**src/rtl/add_pkg.sv**
```systemverilog
// Shared types and default widths for the adder-result accumulator.
package add_pkg;

  typedef enum logic [1:0] {
    IDLE,
    ACC,
    HOLD
  } acc_state_t;

  localparam int ADD_DW = 32;
  localparam int ADD_AW = 40;
  localparam int ADD_CW = 8;

endpackage

```
**src/rtl/acc_add.sv**
```systemverilog
// Combinational AW-bit add of the running total and one zero-extended input word.
module acc_add
  import add_pkg::*;
#(
  parameter int DW = ADD_DW,
  parameter int AW = ADD_AW
) (
  input  logic [AW-1:0] acc_i,
  input  logic [DW-1:0] data_i,
  output logic [AW-1:0] sum_o,
  output logic          carry_o
);

  logic [AW:0] data_ext;
  logic [AW:0] sum_ext;

  // One extra bit on both operands exposes the carry out of bit AW-1.
  always_comb begin
    data_ext           = '0;
    data_ext[DW-1:0]   = data_i;
    sum_ext            = {1'b0, acc_i} + data_ext;
  end

  assign sum_o   = sum_ext[AW-1:0];
  assign carry_o = sum_ext[AW];

endmodule

```
**src/rtl/add_accum.sv**
```systemverilog
// Accumulates a programmed number of adder sums into a wide total and hands the
// result downstream over valid/ready, with a per-run sticky overflow flag.
module add_accum
  import add_pkg::*;
#(
  parameter int DW = ADD_DW,
  parameter int AW = ADD_AW,
  parameter int CW = ADD_CW
) (
  input  logic          clk,
  input  logic          rst,
  input  logic          start,
  input  logic [CW-1:0] len,
  input  logic          in_valid,
  output logic          in_ready,
  input  logic [DW-1:0] in_data,
  output logic          out_valid,
  input  logic          out_ready,
  output logic [AW-1:0] out_sum,
  output logic          out_ovf,
  output logic          busy
);

  acc_state_t    state_q, state_d;
  logic [AW-1:0] acc_q, acc_d;
  logic [CW-1:0] cnt_q, cnt_d;
  logic          ovf_q, ovf_d;

  logic [AW-1:0] add_sum;
  logic          add_carry;

  acc_add #(
    .DW(DW),
    .AW(AW)
  ) u_acc_add (
    .acc_i  (acc_q),
    .data_i (in_data),
    .sum_o  (add_sum),
    .carry_o(add_carry)
  );

  always_ff @(posedge clk or posedge rst) begin
    if (rst) begin
      state_q <= IDLE;
      acc_q   <= '0;
      cnt_q   <= '0;
      ovf_q   <= 1'b0;
    end else begin
      state_q <= state_d;
      acc_q   <= acc_d;
      cnt_q   <= cnt_d;
      ovf_q   <= ovf_d;
    end
  end

  always_comb begin
    state_d = state_q;
    acc_d   = acc_q;
    cnt_d   = cnt_q;
    ovf_d   = ovf_q;
    unique case (state_q)
      IDLE: begin
        if (start) begin
          acc_d = '0;
          ovf_d = 1'b0;
          // An empty run skips ACC and presents a zero total straight away.
          if (len != '0) begin
            cnt_d   = len;
            state_d = ACC;
          end else begin
            state_d = HOLD;
          end
        end
      end
      ACC: begin
        if (in_valid) begin
          acc_d = add_sum;
          ovf_d = ovf_q | add_carry;
          cnt_d = cnt_q - CW'(1);
          if (cnt_q == CW'(1)) state_d = HOLD;
        end
      end
      HOLD: begin
        if (out_ready) state_d = IDLE;
      end
      default: state_d = IDLE;
    endcase
  end

  // Outputs depend only on registered state, never on in_valid or out_ready.
  assign in_ready  = (state_q == ACC);
  assign out_valid = (state_q == HOLD);
  assign busy      = (state_q != IDLE);
  assign out_sum   = acc_q;
  assign out_ovf   = ovf_q;

endmodule

```
**config.mk**
```make
export PLATFORM = asap7
export DESIGN_NAME = add_accum
export DESIGN_NICKNAME = d
export VERILOG_FILES = /design/src/rtl/add_pkg.sv /design/src/rtl/acc_add.sv /design/src/rtl/add_accum.sv
export SDC_FILE = /design/constraint.sdc
export NUM_CORES = 1
export LEC_CHECK = 0
export BUFFER_PORTS_ARGS = -buffer_cell BUFx2_ASAP7_75t_R
export CORE_AREA = 1 1 15.4 11.3
export CORNER = WC
export CTS_BUF_LIST = BUFx16f_ASAP7_75t_R
export DETAILED_ROUTE_END_ITERATION = 8
export DIE_AREA = 0 0 16.4 12.3
export GPL_TIMING_DRIVEN = 0
export PLACE_DENSITY = 0.77
export SYNTH_ARGS = -nofsm -noshare
export SYNTH_HDL_FRONTEND = slang
export SYNTH_HIERARCHICAL = 1
export SYNTH_MINIMUM_KEEP_SIZE = 0
export SYNTH_SLANG_ARGS = --single-unit
```
**constraint.sdc**
```tcl
# times in ps, capacitances in fF
create_clock -name clk -period 660 [get_ports clk]
set_input_delay 0 -clock clk [delete_from_list [all_inputs] [get_ports clk]]
set_output_delay 0 -clock clk [all_outputs]
set_load 2 [all_outputs]
```
Yosys cells after proc, flatten, opt, wreduce, memory -nomap -nowiden
Cells that the tools add are included.
Word-level totals
  output and inout port bits: 44
  register bits after elaboration: 51
  logic and storage cells: 38
Cells by class
  equal/unequal tests: 8
  $add $sub $neg: 2
  bitwise gates (word level): 1
  reduce and logical (&&, ||, !) cells: 7
  mux-type cells: 16
Operator list (count)
  $mux W40: 2
  $pmux W40 S2: 1
  $add A40 B32 Y41: 1
  $mux W8: 3
  $pmux W8 S2: 1
  $mux W2: 5
  $eq A8 B1 Y1 const B: 1
  $reduce_and A4 Y1: 2
  $reduce_bool A8 Y1: 1
  $sub A8 B1 Y8 const B: 1
  $ne A2 B2 Y1 const B: 3
  $pmux W2 S3: 1
  $ne A2 B1 Y1 const B: 2
  $reduce_bool A2 Y1: 2
  $reduce_and A3 Y1: 1
  $eq A2 B1 Y1 const B: 1
  $eq A2 B2 Y1 const B: 1
  $logic_not A2 Y1: 1
  $mux W1: 2
  $pmux W1 S2: 1
  $or A1 B1 Y1: 1

Longest topological paths before layout
Gate-level depths: netlist of the first run.
  depth after elaboration: 4
  mapped depth: 13
  depth with buffers taken out: 13

Hierarchy
The synthesis of the first run kept the hierarchy.
By module, submodules not included
  add_accum: times used 1, cells each 265, area each 39.322 um^2
  acc_add: times used 1, cells each 334, area each 38.389 um^2

Worst setup path after synthesis of the first run
No wires, ideal clock.
  kind: register -> register
  start: register acc_q[0] (netlist: out_sum[0])
  end: register ovf_q (netlist: out_ovf)
  arrival: 584.1 ps
  stages on the path, launching flop included: 14
  setup time: 34.3 ps
  buffers on the path: 0
  setup slack: 41.7 ps
  path through: DFFASRHQNx1 -> INVx1 -> AND2x2 -> FAx1 -> INVx1 -> AO221x1 -> AO211x2 -> AO21x1 -> AO31x2 -> AO21x1 -> AO21x1 -> AND4x1 -> AND3x1 -> OA22x2
On the way
  word-level cells in the longest chain between the ends: 4
RTL lines
  start, declared: line add_accum.sv:25  | logic [AW-1:0] acc_q, acc_d;
  start signal, assigned: line add_accum.sv:45  | acc_q <= '0;
  start signal, assigned: line add_accum.sv:50  | acc_q <= acc_d;
  $add A40 B32 Y41: line acc_add.sv:21  | sum_ext = {1'b0, acc_i} + data_ext;
  named net add_carry: line add_accum.sv:30  | logic add_carry;
  $or A1 B1 Y1: line add_accum.sv:78  | ovf_d = ovf_q | add_carry;
  $mux W1: line add_accum.sv:76  | if (in_valid) begin
  $pmux W1 S2: line add_accum.sv:61  | unique case (state_q)
  end signal, assigned: line add_accum.sv:52  | ovf_q <= ovf_d;
  end, declared: line add_accum.sv:27  | logic ovf_q, ovf_d;
The timed path passes the listed nets, and every way through them passes these cells. The select of a mux whose other input is x is not followed.
A chain may end at the register's enable or synchronous reset.

Final worst setup path of the first run
  start: register acc_q[0] (netlist: out_sum[0])
  end: register acc_q[38] (netlist: out_sum[38])
On the way
  word-level cells in the longest chain between the ends: 3
RTL lines
  $add A40 B32 Y41: line acc_add.sv:21
  named net add_sum[38]: line add_accum.sv:29  | logic [AW-1:0] add_sum;
  $mux W40: line add_accum.sv:76
  $pmux W40 S2: line add_accum.sv:61
The timed path passes the listed nets, and every way through them passes these cells. The select of a mux whose other input is x is not followed.

==> results.tsv, run 1 <==
stage	metric	value	unit
synth	synth_area	77.7	um2
routing	wl	1.71	mm
floorplan	die_x	16.4	um
placed_design	dp.cells	813	
floorplan	fp-row-count	37	
job	maxCapViolations	0	
sta	timing.final.crit_share	97.1	%
grt	grt_max_degree	24	
clocking	path_clk_slew	18	ps
sta	period_needed	641	ps
cells_and_area	fin_cells	832	
critical_path	r2r-end	out_sum[38]	
synth	ys_ff_latch	51	
floorplan	fp.coreArea	143	um2
clocking	clkLatencyLatePin	58	ps
routing	antenna_left	0	
critical_path	r2r_cells	13	
sta	drv_slew	0	
min_path	hp-start	len[3]	
sta	finalHoldViolCount	0	
placed_design	dp.final_hpwl	1.35	mm
critical_path	startpoint_type	register	
synth	netlist.area_leader.share	24.9	%
cells_and_area	fillers	811	
routing	via_per_inst	7.71	
routing	drt-pass1-iter-count	4	
sta	tightest_slew	118	ps
min_path	hold_path.class	input pin to register	
cells_and_area	diodes	0	
min_path	min_delay_worst_endpoint	cnt_q[3]	
floorplan	die_area	202	um2
floorplan	fp.dieH	12.3	um
critical_path	cp_max_fo	5	
grt	grt_overflow	0	
synth	avgSynthCellArea	0.130	um2
pwr	power_leakage	1010	nW
critical_path	required	710	ps
synth	yosysSeqAreaShare	24.9	%
cells_and_area	nets	803	
sta	setup_tns	0	ps
critical_path	crit_path_end_kind	register	
floorplan	initial_core_util	54.2	%
clocking	tritoncts	done	
cells_and_area	ff_latch_area	19.3	um2
critical_path	r2r_slack	19	ps
critical_path	path_class	register to register	
synth	yosysTopAreaCell	DFFASRHQNx1	
synth	synthArstFlopShare	100	%
placed_design	routabilityCongestion	0.617	
sta	hold_slack	2.37	ps
routing	wire_per_inst	2.05	um
sta	setup_viol_count_final	0	
routing	drcViolationCount	0	
critical_path	worst_r2r_startpoint	out_sum[0]	
outcome	status	finished, final reports clean	
min_path	hold_depth	4	
sta	timing.slew.headroom	63.0	%
clocking	clockBufferDepth	2	
grt	grt_pass1_wl	2.74	mm
clocking	cts.sinks	51	
synth	netlist_instances	599	
pwr	power_density	7670	nW/um2
routing	vias	6414	
pwr	power	0.703	mW
grt	first_global_vias	5908	
cells_and_area	fin_util	63.9	%
cells_and_area	drive_gt1_share	48.8	%
grt	grt_usage	10.4	%
clocking	numCtsBuffers	5	
synth	ys_warn_count	33	
clocking	cts-root-buf	BUFx16f	
sta	max_freq	1.56	GHz
synth	ys_types	43	
floorplan	ios	89	
cells_and_area	multi_input_area	50.4	um2
placed_design	port_buffers	88	
pwr	ir_worst_vdd	2.37	mV
synth	ys.flop_type	DFFASRHQNx1	
cells_and_area	syn_to_final_growth	17.9	%
synth	synth_area_leaders	DFFASRHQNx1, XOR2x2, AO32x1	
sta	finClkSkew	3.72	ps
clocking	htree_num_levels	2	
routing	drt_iter0_drc	159	
critical_path	cp_data_arrival_time	691	ps
## what timing repair did
| action | CTS | global route |
|---|---|---|
| gates resized for setup | 0 | 3 |
| setup endpoints to repair | 0 | 5 |
| setup buffers | 0 | 1 |
| endpoints found under the hold margin | 20 | 0 |
| hold buffers | 10 | 0 |
## cells in the mapped netlist (12+ instances only)
cell         instances
AND2x2              57
INVx1               56
XOR2x2              53
DFFASRHQNx1         51
AO21x1              50
AO32x1              45
BUFx3               44
AND3x1              29
MAJx2               27
AND4x1              23
OR3x1               13
XNOR2x2             13
AO221x1             12
OR2x2               12
## layout by cell type (no fill, tap or decap), types with 11 or more instances in the layout
cell type and n:
AO32x1 45, XOR2x2 53, XNOR2x2 13, AND4x1 23, DFFASRHQNx1 51, AO21x1 48, OA211x2 11, OR3x1 13
TIEHIx1 51, BUFx3 44, MAJx2 27, OR2x2 12, AND2x2 57, NAND2x1 11, INVx1 54, AND3x1 29
BUFx2 110, AO221x1 12
## area by class of cell
class	instances	area share [%]
Inverter	58	2.85
Multi-Input combinational cell	429	55.0
Buffer	60	5.87
Tap cell	74	2.35
Timing Repair Buffer	101	8.42
Sequential cell	51	21.1
Clock buffer	5	1.75
Clock inverter	3	0.207
Tie cell	51	2.43
## flip-flops by register name (all words and copies together), names as in the netlist
signal / cells
cnt_q: 8
state_q: 2
out_ovf: 1
out_sum: 40
## logic make-up (layout without fill, tap and decap cells)
| group | after synthesis | after routing | synth area share, % |
|---|---|---|---|
| AOI/OAI and AO/OA | 172 | 172 | 26.6 |
| xor gates and xnor gates | 66 | 66 | 13.6 |
| adders and majority gates | 28 | 28 | 4.82 |
| buffers and inverters | 118 | 227 | 10.2 |
| DFF | 51 | 51 | 24.9 |
| other | 1 | 51 | 0.0563 |
| and+or+nand+nor | 163 | 163 | 19.8 |
## worst max-delay path by stage
stage          slack [ps]          end  startpoint  depth (start not counted)
2_1_floorplan          42      out_ovf  out_sum[0]                         13
3_3_place_gp            8      out_ovf  out_sum[0]                         13
3_5_place_dp            4      out_ovf  out_sum[0]                         13
4_1_cts                 2      out_ovf  out_sum[0]                         13
5_1_grt              -0.1  out_sum[38]  out_sum[0]                         13
6_report               19  out_sum[38]  out_sum[0]                         13
## worst max-delay path: stages, from the launching register on
cell,delay [ps]
DFFASRHQNx1,85
INVx2,22
AND2x2,35
FAx1,30
INVx1,28
AO221x1,58
AO32x1,64
AO21x1,44
OA211x2,62
AOI21x1,37
OR2x2,40
XNOR2x2,51
AO32x1,42
BUFx2,29
## where the power goes
group / switching [mW] / total, mW / leakage (nW) / internal [mW]
Combinational: 0.242 / 0.514 / 861 / 0.271
Sequential: 0.0148 / 0.118 / 109 / 0.103
Clock: 0.0290 / 0.0711 / 37.8 / 0.0420
## per-layer routing
layer / GRT usage, % / part of all wire [%] / routed length [um] / vias up
M1: - / - / - / 2405
M2: 25.2 / 39 / 673 / 3517
M3: 19.5 / 45 / 773 / 432
M4: 3.05 / 12 / 197 / 60
M5: 2.99 / 3.7 / 63 / 0
M6: 0 / 0 / 0 / 0
M7: 0 / 0 / 0 / -
## through the flow
step	worst slack [ps]	cell area [um2]
6_report	19.1	91.6
5_1_grt	-0.119	91.6
4_1_cts	1.60	91.5
3_3_place_gp	8.07	88.5
2_1_floorplan	41.7	79.9
3_5_place_dp	3.75	89.0
(Power assumes the default switching activity.)
==> run 2: changes to the inputs <==
--- a/config.mk
+++ b/config.mk
@@ -13,6 +13,7 @@
 export DIE_AREA = 0 0 16.4 12.3
 export GPL_TIMING_DRIVEN = 0
 export PLACE_DENSITY = 0.77
+export SETUP_SLACK_MARGIN = 30.0
 export SYNTH_ARGS = -nofsm -noshare
 export SYNTH_HDL_FRONTEND = slang
 export SYNTH_HIERARCHICAL = 1
==> results.tsv, run 2 (synthesis gave the netlist of run 1 again) <==
stage	metric	value	unit
routing	wl_m4	210	um
routing	drcViolationCount	0	
sta	tightest_slew	112	ps
placed_design	dp.final_hpwl	1.35	mm
routing	drt-pass1-iter-count	4	
grt	grt_usage	10.4	%
cells_and_area	nets	811	
critical_path	cpPeakStageDelay	85	ps
critical_path	cp_cell_sequence	INVx2 -> BUFx2 -> OA211x2 -> AOI211x1 -> OA211x2 -> OA31x2 -> OA211x2 -> NOR3x1 -> OR3x1 -> XOR2x2 -> AO32x1 -> BUFx3	
floorplan	initial_core_util	54.2	%
placed_design	dp.cells	813	
clocking	cts.sinks	51	
pwr	power	0.707	mW
pwr	power_density	7670	nW/um2
routing	wire_per_inst	2.05	um
critical_path	cp_data_arrival_time	640	ps
clocking	clkLatencyLatePin	58	ps
critical_path	critPathMostFrequentCell	OA211x2	
sta	finalHoldViolCount	0	
critical_path	cp_max_fo	3	
sta	rsz0062_at_grt	false	
critical_path	critPathCapture	out_sum[29]	
floorplan	fp.coreArea	143	um2
sta	finClkSkew	3.83	ps
pwr	p_sw	0.287	mW
routing	dr_wl_m3	787	um
min_path	hold_path.class	input pin to register	
routing	wl_m2	663	um
clocking	clockBufferDepth	2	
sta	setup_viol_count_final	0	
floorplan	die_x	16.4	um
floorplan	ios	89	
cells_and_area	syn_to_final_growth	18.7	%
pwr	power.share.switching	40.6	%
cells_and_area	drive_gt1_share	49.6	%
grt	grt_max_degree	24	
critical_path	crit_slowest_cell	DFFASRHQNx1	
sta	timing.slew.headroom	65.0	%
clocking	htree_num_levels	2	
clocking	tritoncts	done	
grt	grt_overflow	0	
placed_design	placed_cell_area	89.0	um2
grt	grt_pass1_wl	2.75	mm
critical_path	crit_path_end_kind	register	
sta	setup_tns	0	ps
floorplan	fp-row-count	37	
routing	wl	1.72	mm
critical_path	r2r_cells	12	
grt	first_global_vias	5931	
sta	hold_slack	2.20	ps
critical_path	worst_r2r_startpoint	out_sum[0]	
routing	antenna_left	0	
sta	drv_slew	0	
routing	via_per_inst	7.69	
cells_and_area	final_area	92.2	um2
routing	drt_iter0_drc	166	
clocking	numCtsBuffers	5	
critical_path	r2r-end	out_sum[29]	
critical_path	path_class	register to register	
sta	period_needed	613	ps
sta	max_freq	1.63	GHz
critical_path	startpoint	out_sum[0]	
pwr	internal_power	0.419	mW
critical_path	cp.depth	12	
pwr	power_frac_comb	73.3	%
pwr	p_clk_share	10.0	%
critical_path	startpoint_type	register	
cells_and_area	largest_reg_flops	40	
floorplan	die_area	202	um2
critical_path	r2r_slack	47	ps
floorplan	fp.dieH	12.3	um
outcome	status	finished, final reports clean	
critical_path	required	687	ps
critical_path	crit_family	compound AO/OA/AOI/OAI gates	
cells_and_area	diodes	0	
clocking	path_clk_slew	18	ps
cells_and_area	fin_cells	840	
cells_and_area	mostFrequentLayoutCells	BUFx2, AND2x2, INVx1, XOR2x2	
job	maxCapViolations	0	
placed_design	port_buffers	88	
sta	timing.final.crit_share	92.9	%
pwr	ir_worst_vdd	2.38	mV
cells_and_area	layout_commonest_cell	BUFx2	
routing	vias	6460	
pwr	power_leakage	1020	nW
clocking	cts-root-buf	BUFx16f	
placed_design	routabilityCongestion	0.617	
pwr	p_seq_share	16.7	%
critical_path	crit_buf_inv	3	
==> run 2: changes by cell type in the layout (fill, tap and decap cells not counted), sizes merged <==
cell and delta:
BUF +8
==> run 2: tightest hold or removal path: stages <==
cell	delay, ps
BUFx2	23
BUFx2	29
AOI22x1	15
OAI22x1	14
==> run 2: layout make-up <==
| type | instances | area, um2 |
|---|---|---|
| buffer | 60 | 5.38 |
| clock buffer | 5 | 1.60 |
| clock inverter | 3 | 0.190 |
| fill | 810 | 51.2 |
| inverter | 58 | 2.62 |
| multi-input combinational | 429 | 50.4 |
| sequential | 51 | 19.3 |
| tap | 74 | 2.16 |
| tie | 51 | 2.23 |
| timing repair buffer | 109 | 8.30 |
==> run 2: routing by layer <==
layer | vias to the layer above | share of wire [%] | global-route usage (%)
M1 | 2421 | - | -
M2 | 3532 | 38 | 25.3
M3 | 449 | 46 | 19.7
M4 | 58 | 12 | 2.98
M5 | 0 | 3.5 | 2.99
M6 | 0 | 0 | 0
M7 | - | 0 | 0
==> run 2: worst min path at each step <==
stage	startpoint	end	cells past startpoint
2_1_floorplan	len[3]	cnt_q[3]	2
3_3_place_gp	len[6]	cnt_q[6]	3
3_5_place_dp	rst	out_sum[0]	2
4_1_cts	len[3]	cnt_q[3]	4
5_1_grt	len[1]	cnt_q[1]	4
6_report	len[3]	cnt_q[3]	4
==> run 2: power groups by stage <==
stage                     Combinational, mW  Sequential (mW)  Clock [mW]
after floorplan                       0.435            0.117           0
after global placement                0.501            0.119           0
after detailed placement              0.507            0.119           0
after CTS                             0.513            0.118      0.0714
after global routing                  0.541            0.119      0.0736
final                                 0.519            0.118      0.0707
==> run 2: per-stage QoR <==
| step | util (%) | setup slack, ps |
|---|---|---|
| after global routing | 64.3 | 28.1 |
| after CTS | 64.0 | 37.7 |
| final | 64.3 | 46.9 |
| after global placement | 61.7 | 8.07 |
| after floorplan | - | 41.7 |
| after detailed placement | 62.0 | 3.75 |
==> run 2: timing repair <==
action,4_1_cts,5_1_grt
endpoints found under the hold margin,20,0
pin swaps,4,4
setup buffers,4,5
hold buffers,10,0
endpoints found under the setup margin,5,10
gates cloned,0,0
resized for setup,2,3
==> run 3: changes to the inputs <==
--- a/config.mk
+++ b/config.mk
@@ -6,16 +6,14 @@
 export NUM_CORES = 1
 export LEC_CHECK = 0
 export BUFFER_PORTS_ARGS = -buffer_cell BUFx2_ASAP7_75t_R
-export CORE_AREA = 1 1 15.4 11.3
+export CORE_AREA = 2.5 2.5 16.6 12.6
 export CORNER = WC
 export CTS_BUF_LIST = BUFx16f_ASAP7_75t_R
 export DETAILED_ROUTE_END_ITERATION = 8
-export DIE_AREA = 0 0 16.4 12.3
+export DIE_AREA = 0 0 19.1 15.1
 export GPL_TIMING_DRIVEN = 0
-export PLACE_DENSITY = 0.77
+export PLACE_DENSITY = 0.78
 export SETUP_SLACK_MARGIN = 30.0
 export SYNTH_ARGS = -nofsm -noshare
 export SYNTH_HDL_FRONTEND = slang
-export SYNTH_HIERARCHICAL = 1
-export SYNTH_MINIMUM_KEEP_SIZE = 0
 export SYNTH_SLANG_ARGS = --single-unit
==> constraint.sdc (replaced) <==
# times in ps, capacitances in fF
create_clock -name clk -period 649 [get_ports clk]
set_input_delay 0 -clock clk [delete_from_list [all_inputs] [get_ports clk]]
set_output_delay 0 -clock clk [all_outputs]
set_load 2 [all_outputs]
==> results.tsv, run 3 <==
stage	metric	value	unit
outcome	status	finished, final reports clean	
synth	avgSynthCellArea	0.126	um2
synth	synth_area_leaders	DFFASRHQNx1, XNOR2x2, AO21x1	
clocking	clockBufferDepth	2	
floorplan	initial_core_util	55.0	%
critical_path	cp_max_fo	4	
critical_path	worst_r2r_startpoint	out_sum[0]	
critical_path	path_class	register to register	
grt	grt_overflow	0	
grt	grt_pass1_wl	2.83	mm
synth	netlist_instances	597	
routing	drcViolationCount	0	
placed_design	dp.final_hpwl	1.50	mm
pwr	ir_worst_vdd	2.47	mV
floorplan	ios	89	
pwr	power.share.switching	42.2	%
grt	grt_max_degree	28	
sta	tightest_slew	125	ps
critical_path	crit_path_end_kind	register	
cells_and_area	fin_cells	839	
sta	drv_slew	0	
min_path	hp-start	in_data[1]	
critical_path	startpoint_type	register	
clocking	clkLatencyLatePin	59	ps
synth	ys_types	45	
routing	wl	1.87	mm
synth	ys_warn_count	1	
cells_and_area	drive_gt1_share	47.1	%
floorplan	fp-row-count	36	
placed_design	routabilityCongestion	0.583	
clocking	tritoncts	done	
grt	first_global_vias	5654	
cells_and_area	syn_to_final_growth	19.8	%
clocking	cts.sinks	51	
sta	setup_tns	0	ps
cells_and_area	diodes	0	
placed_design	dp.cells	808	
pwr	p_clk_share	9.8	%
pwr	power_frac_comb	68.1	%
floorplan	fp.coreArea	136	um2
synth	yosysSeqAreaShare	25.8	%
pwr	p_seq_share	22.1	%
sta	finalHoldViolCount	0	
sta	max_freq	1.56	GHz
synth	ys.flop_type	DFFASRHQNx1	
pwr	internal_power	0.443	mW
pwr	power_leakage	919	nW
clocking	htree_num_levels	2	
routing	drt_iter0_drc	187	
sta	finClkSkew	4.09	ps
cells_and_area	mostFrequentLayoutCells	BUFx2, AO21x1, AND2x2	
grt	grt_usage	7.47	%
cells_and_area	largest_reg_flops	40	
clocking	numCtsBuffers	5	
placed_design	place_ws	-35.8	ps
routing	vias	6333	
clocking	path_clk_slew	19	ps
floorplan	fp.dieH	15.1	um
routing	antenna_left	0	
placed_design	port_buffers	88	
sta	timing.slew.headroom	60.9	%
critical_path	startpoint	out_sum[0]	
pwr	power_density	8550	nW/um2
critical_path	required	678	ps
sta	period_needed	639	ps
synth	synth_common_cells	AO21x1, AND2x2, INVx1, DFFASRHQNx1, XNOR2x2	
synth	yosysTopAreaCell	DFFASRHQNx1	
routing	wire_per_inst	2.22	um
sta	setup_viol_count_final	0	
cells_and_area	nets	812	
synth	synth_area	75.0	um2
synth	synthMostInstantiatedCell	AO21x1	
pwr	p_sw	0.324	mW
routing	drt-pass1-iter-count	4	
cells_and_area	layout_commonest_cell	BUFx2	
critical_path	cp_data_arrival_time	668	ps
floorplan	die_area	288	um2
pwr	power	0.768	mW
sta	setup_slack	9.73	ps
clocking	cts-root-buf	BUFx16f	
floorplan	die_x	19.1	um
synth	ys_ff_latch	51	
min_path	hold_path.class	input pin to register	
job	maxCapViolations	0	
routing	via_per_inst	7.55	
sta	timing.final.crit_share	98.5	%
synth	synthArstFlopShare	100	%
sta	rsz0062_at_grt	true	
sta	hold_slack	1.77	ps
synth	netlist.area_leader.share	25.8	%
run 3: final cells by class:
cell class                      instances  area, um2
Inverter                               62       2.95
Multi-Input combinational cell        465       51.4
Timing Repair Buffer                  112       8.51
Tap cell                               72       2.10
Sequential cell                        51       19.3
Clock buffer                            5       1.60
Clock inverter                          3      0.292
Buffer                                 18       1.41
Fill cell                             757       46.6
Tie cell                               51       2.23
run 3: power groups by stage:
stage / clock (mW) / combinational, mW / sequential, mW
after global routing: 0.0786 / 0.546 / 0.173
final: 0.0752 / 0.523 / 0.170
after detailed placement: 0 / 0.506 / 0.170
after global placement: 0 / 0.499 / 0.170
after floorplan: 0 / 0.422 / 0.164
after CTS: 0.0759 / 0.518 / 0.169
run 3: per-layer routing:
metal | wire length [um] | part of all wire [%] | vias to the layer above | GRT usage (%)
M5 | 75 | 4.0 | 2 | 2.09
M4 | 232 | 12 | 61 | 2.64
M1 | - | - | 2382 | -
M3 | 832 | 45 | 421 | 13.7
M2 | 725 | 39 | 3467 | 17.9
M7 | 0 | 0 | - | 0
M6 | 0 | 0 | 0 | 0
run 3: per-stage QoR:
step | instance area (um2) | utilization, %
after floorplan | 77.2 | -
after global placement | 85.8 | 62.8
after detailed placement | 86.1 | 63.1
after CTS | 89.4 | 65.5
after global routing | 89.8 | 65.8
final | 89.8 | 65.8
run 3: final timing paths:
check,cells past startpoint,slack (ps),endpoint
hold / removal,3,2,out_sum[1]
setup reg to reg,13,10,out_sum[34]
hold reg to reg,1,85,out_sum[29]
max in group asynchronous,5,519,out_sum[32]
setup / recovery,13,10,out_sum[34]
min in group asynchronous,4,26,cnt_q[7]
run 3: timing repair:
item	in CTS	in global routing
cloned	0	0
hold buffers	8	0
setup buffers	10	5
endpoints found under the hold margin	29	0
endpoints found under the setup margin	10	18
pin swaps	14	12
gates resized for setup	1	1
run 3: kinds of logic after synthesis:
logic type	count (synthesis)	share of synthesized area, %
DFF	51	25.8
and+or+nand+nor	193	23.3
other	1	0.0583
buffers and inverters	80	5.77
AOI/OAI and AO/OA	202	30.5
xor gates and xnor gates	55	11.8
adders and majority gates	15	2.72
run 3: worst max-delay path: stages, from the launching register on:
cell and delay [ps]:
DFFASRHQNx1 101, INVx2 23, AND2x4 31, FAx1 27, INVx1 21, MAJx2 40, AOI211x1 33, OA31x2 46
OA33x2 66, AND2x4 34, OA21x2 44, OA21x2 47, OR5x1 76, AOI21x1 19
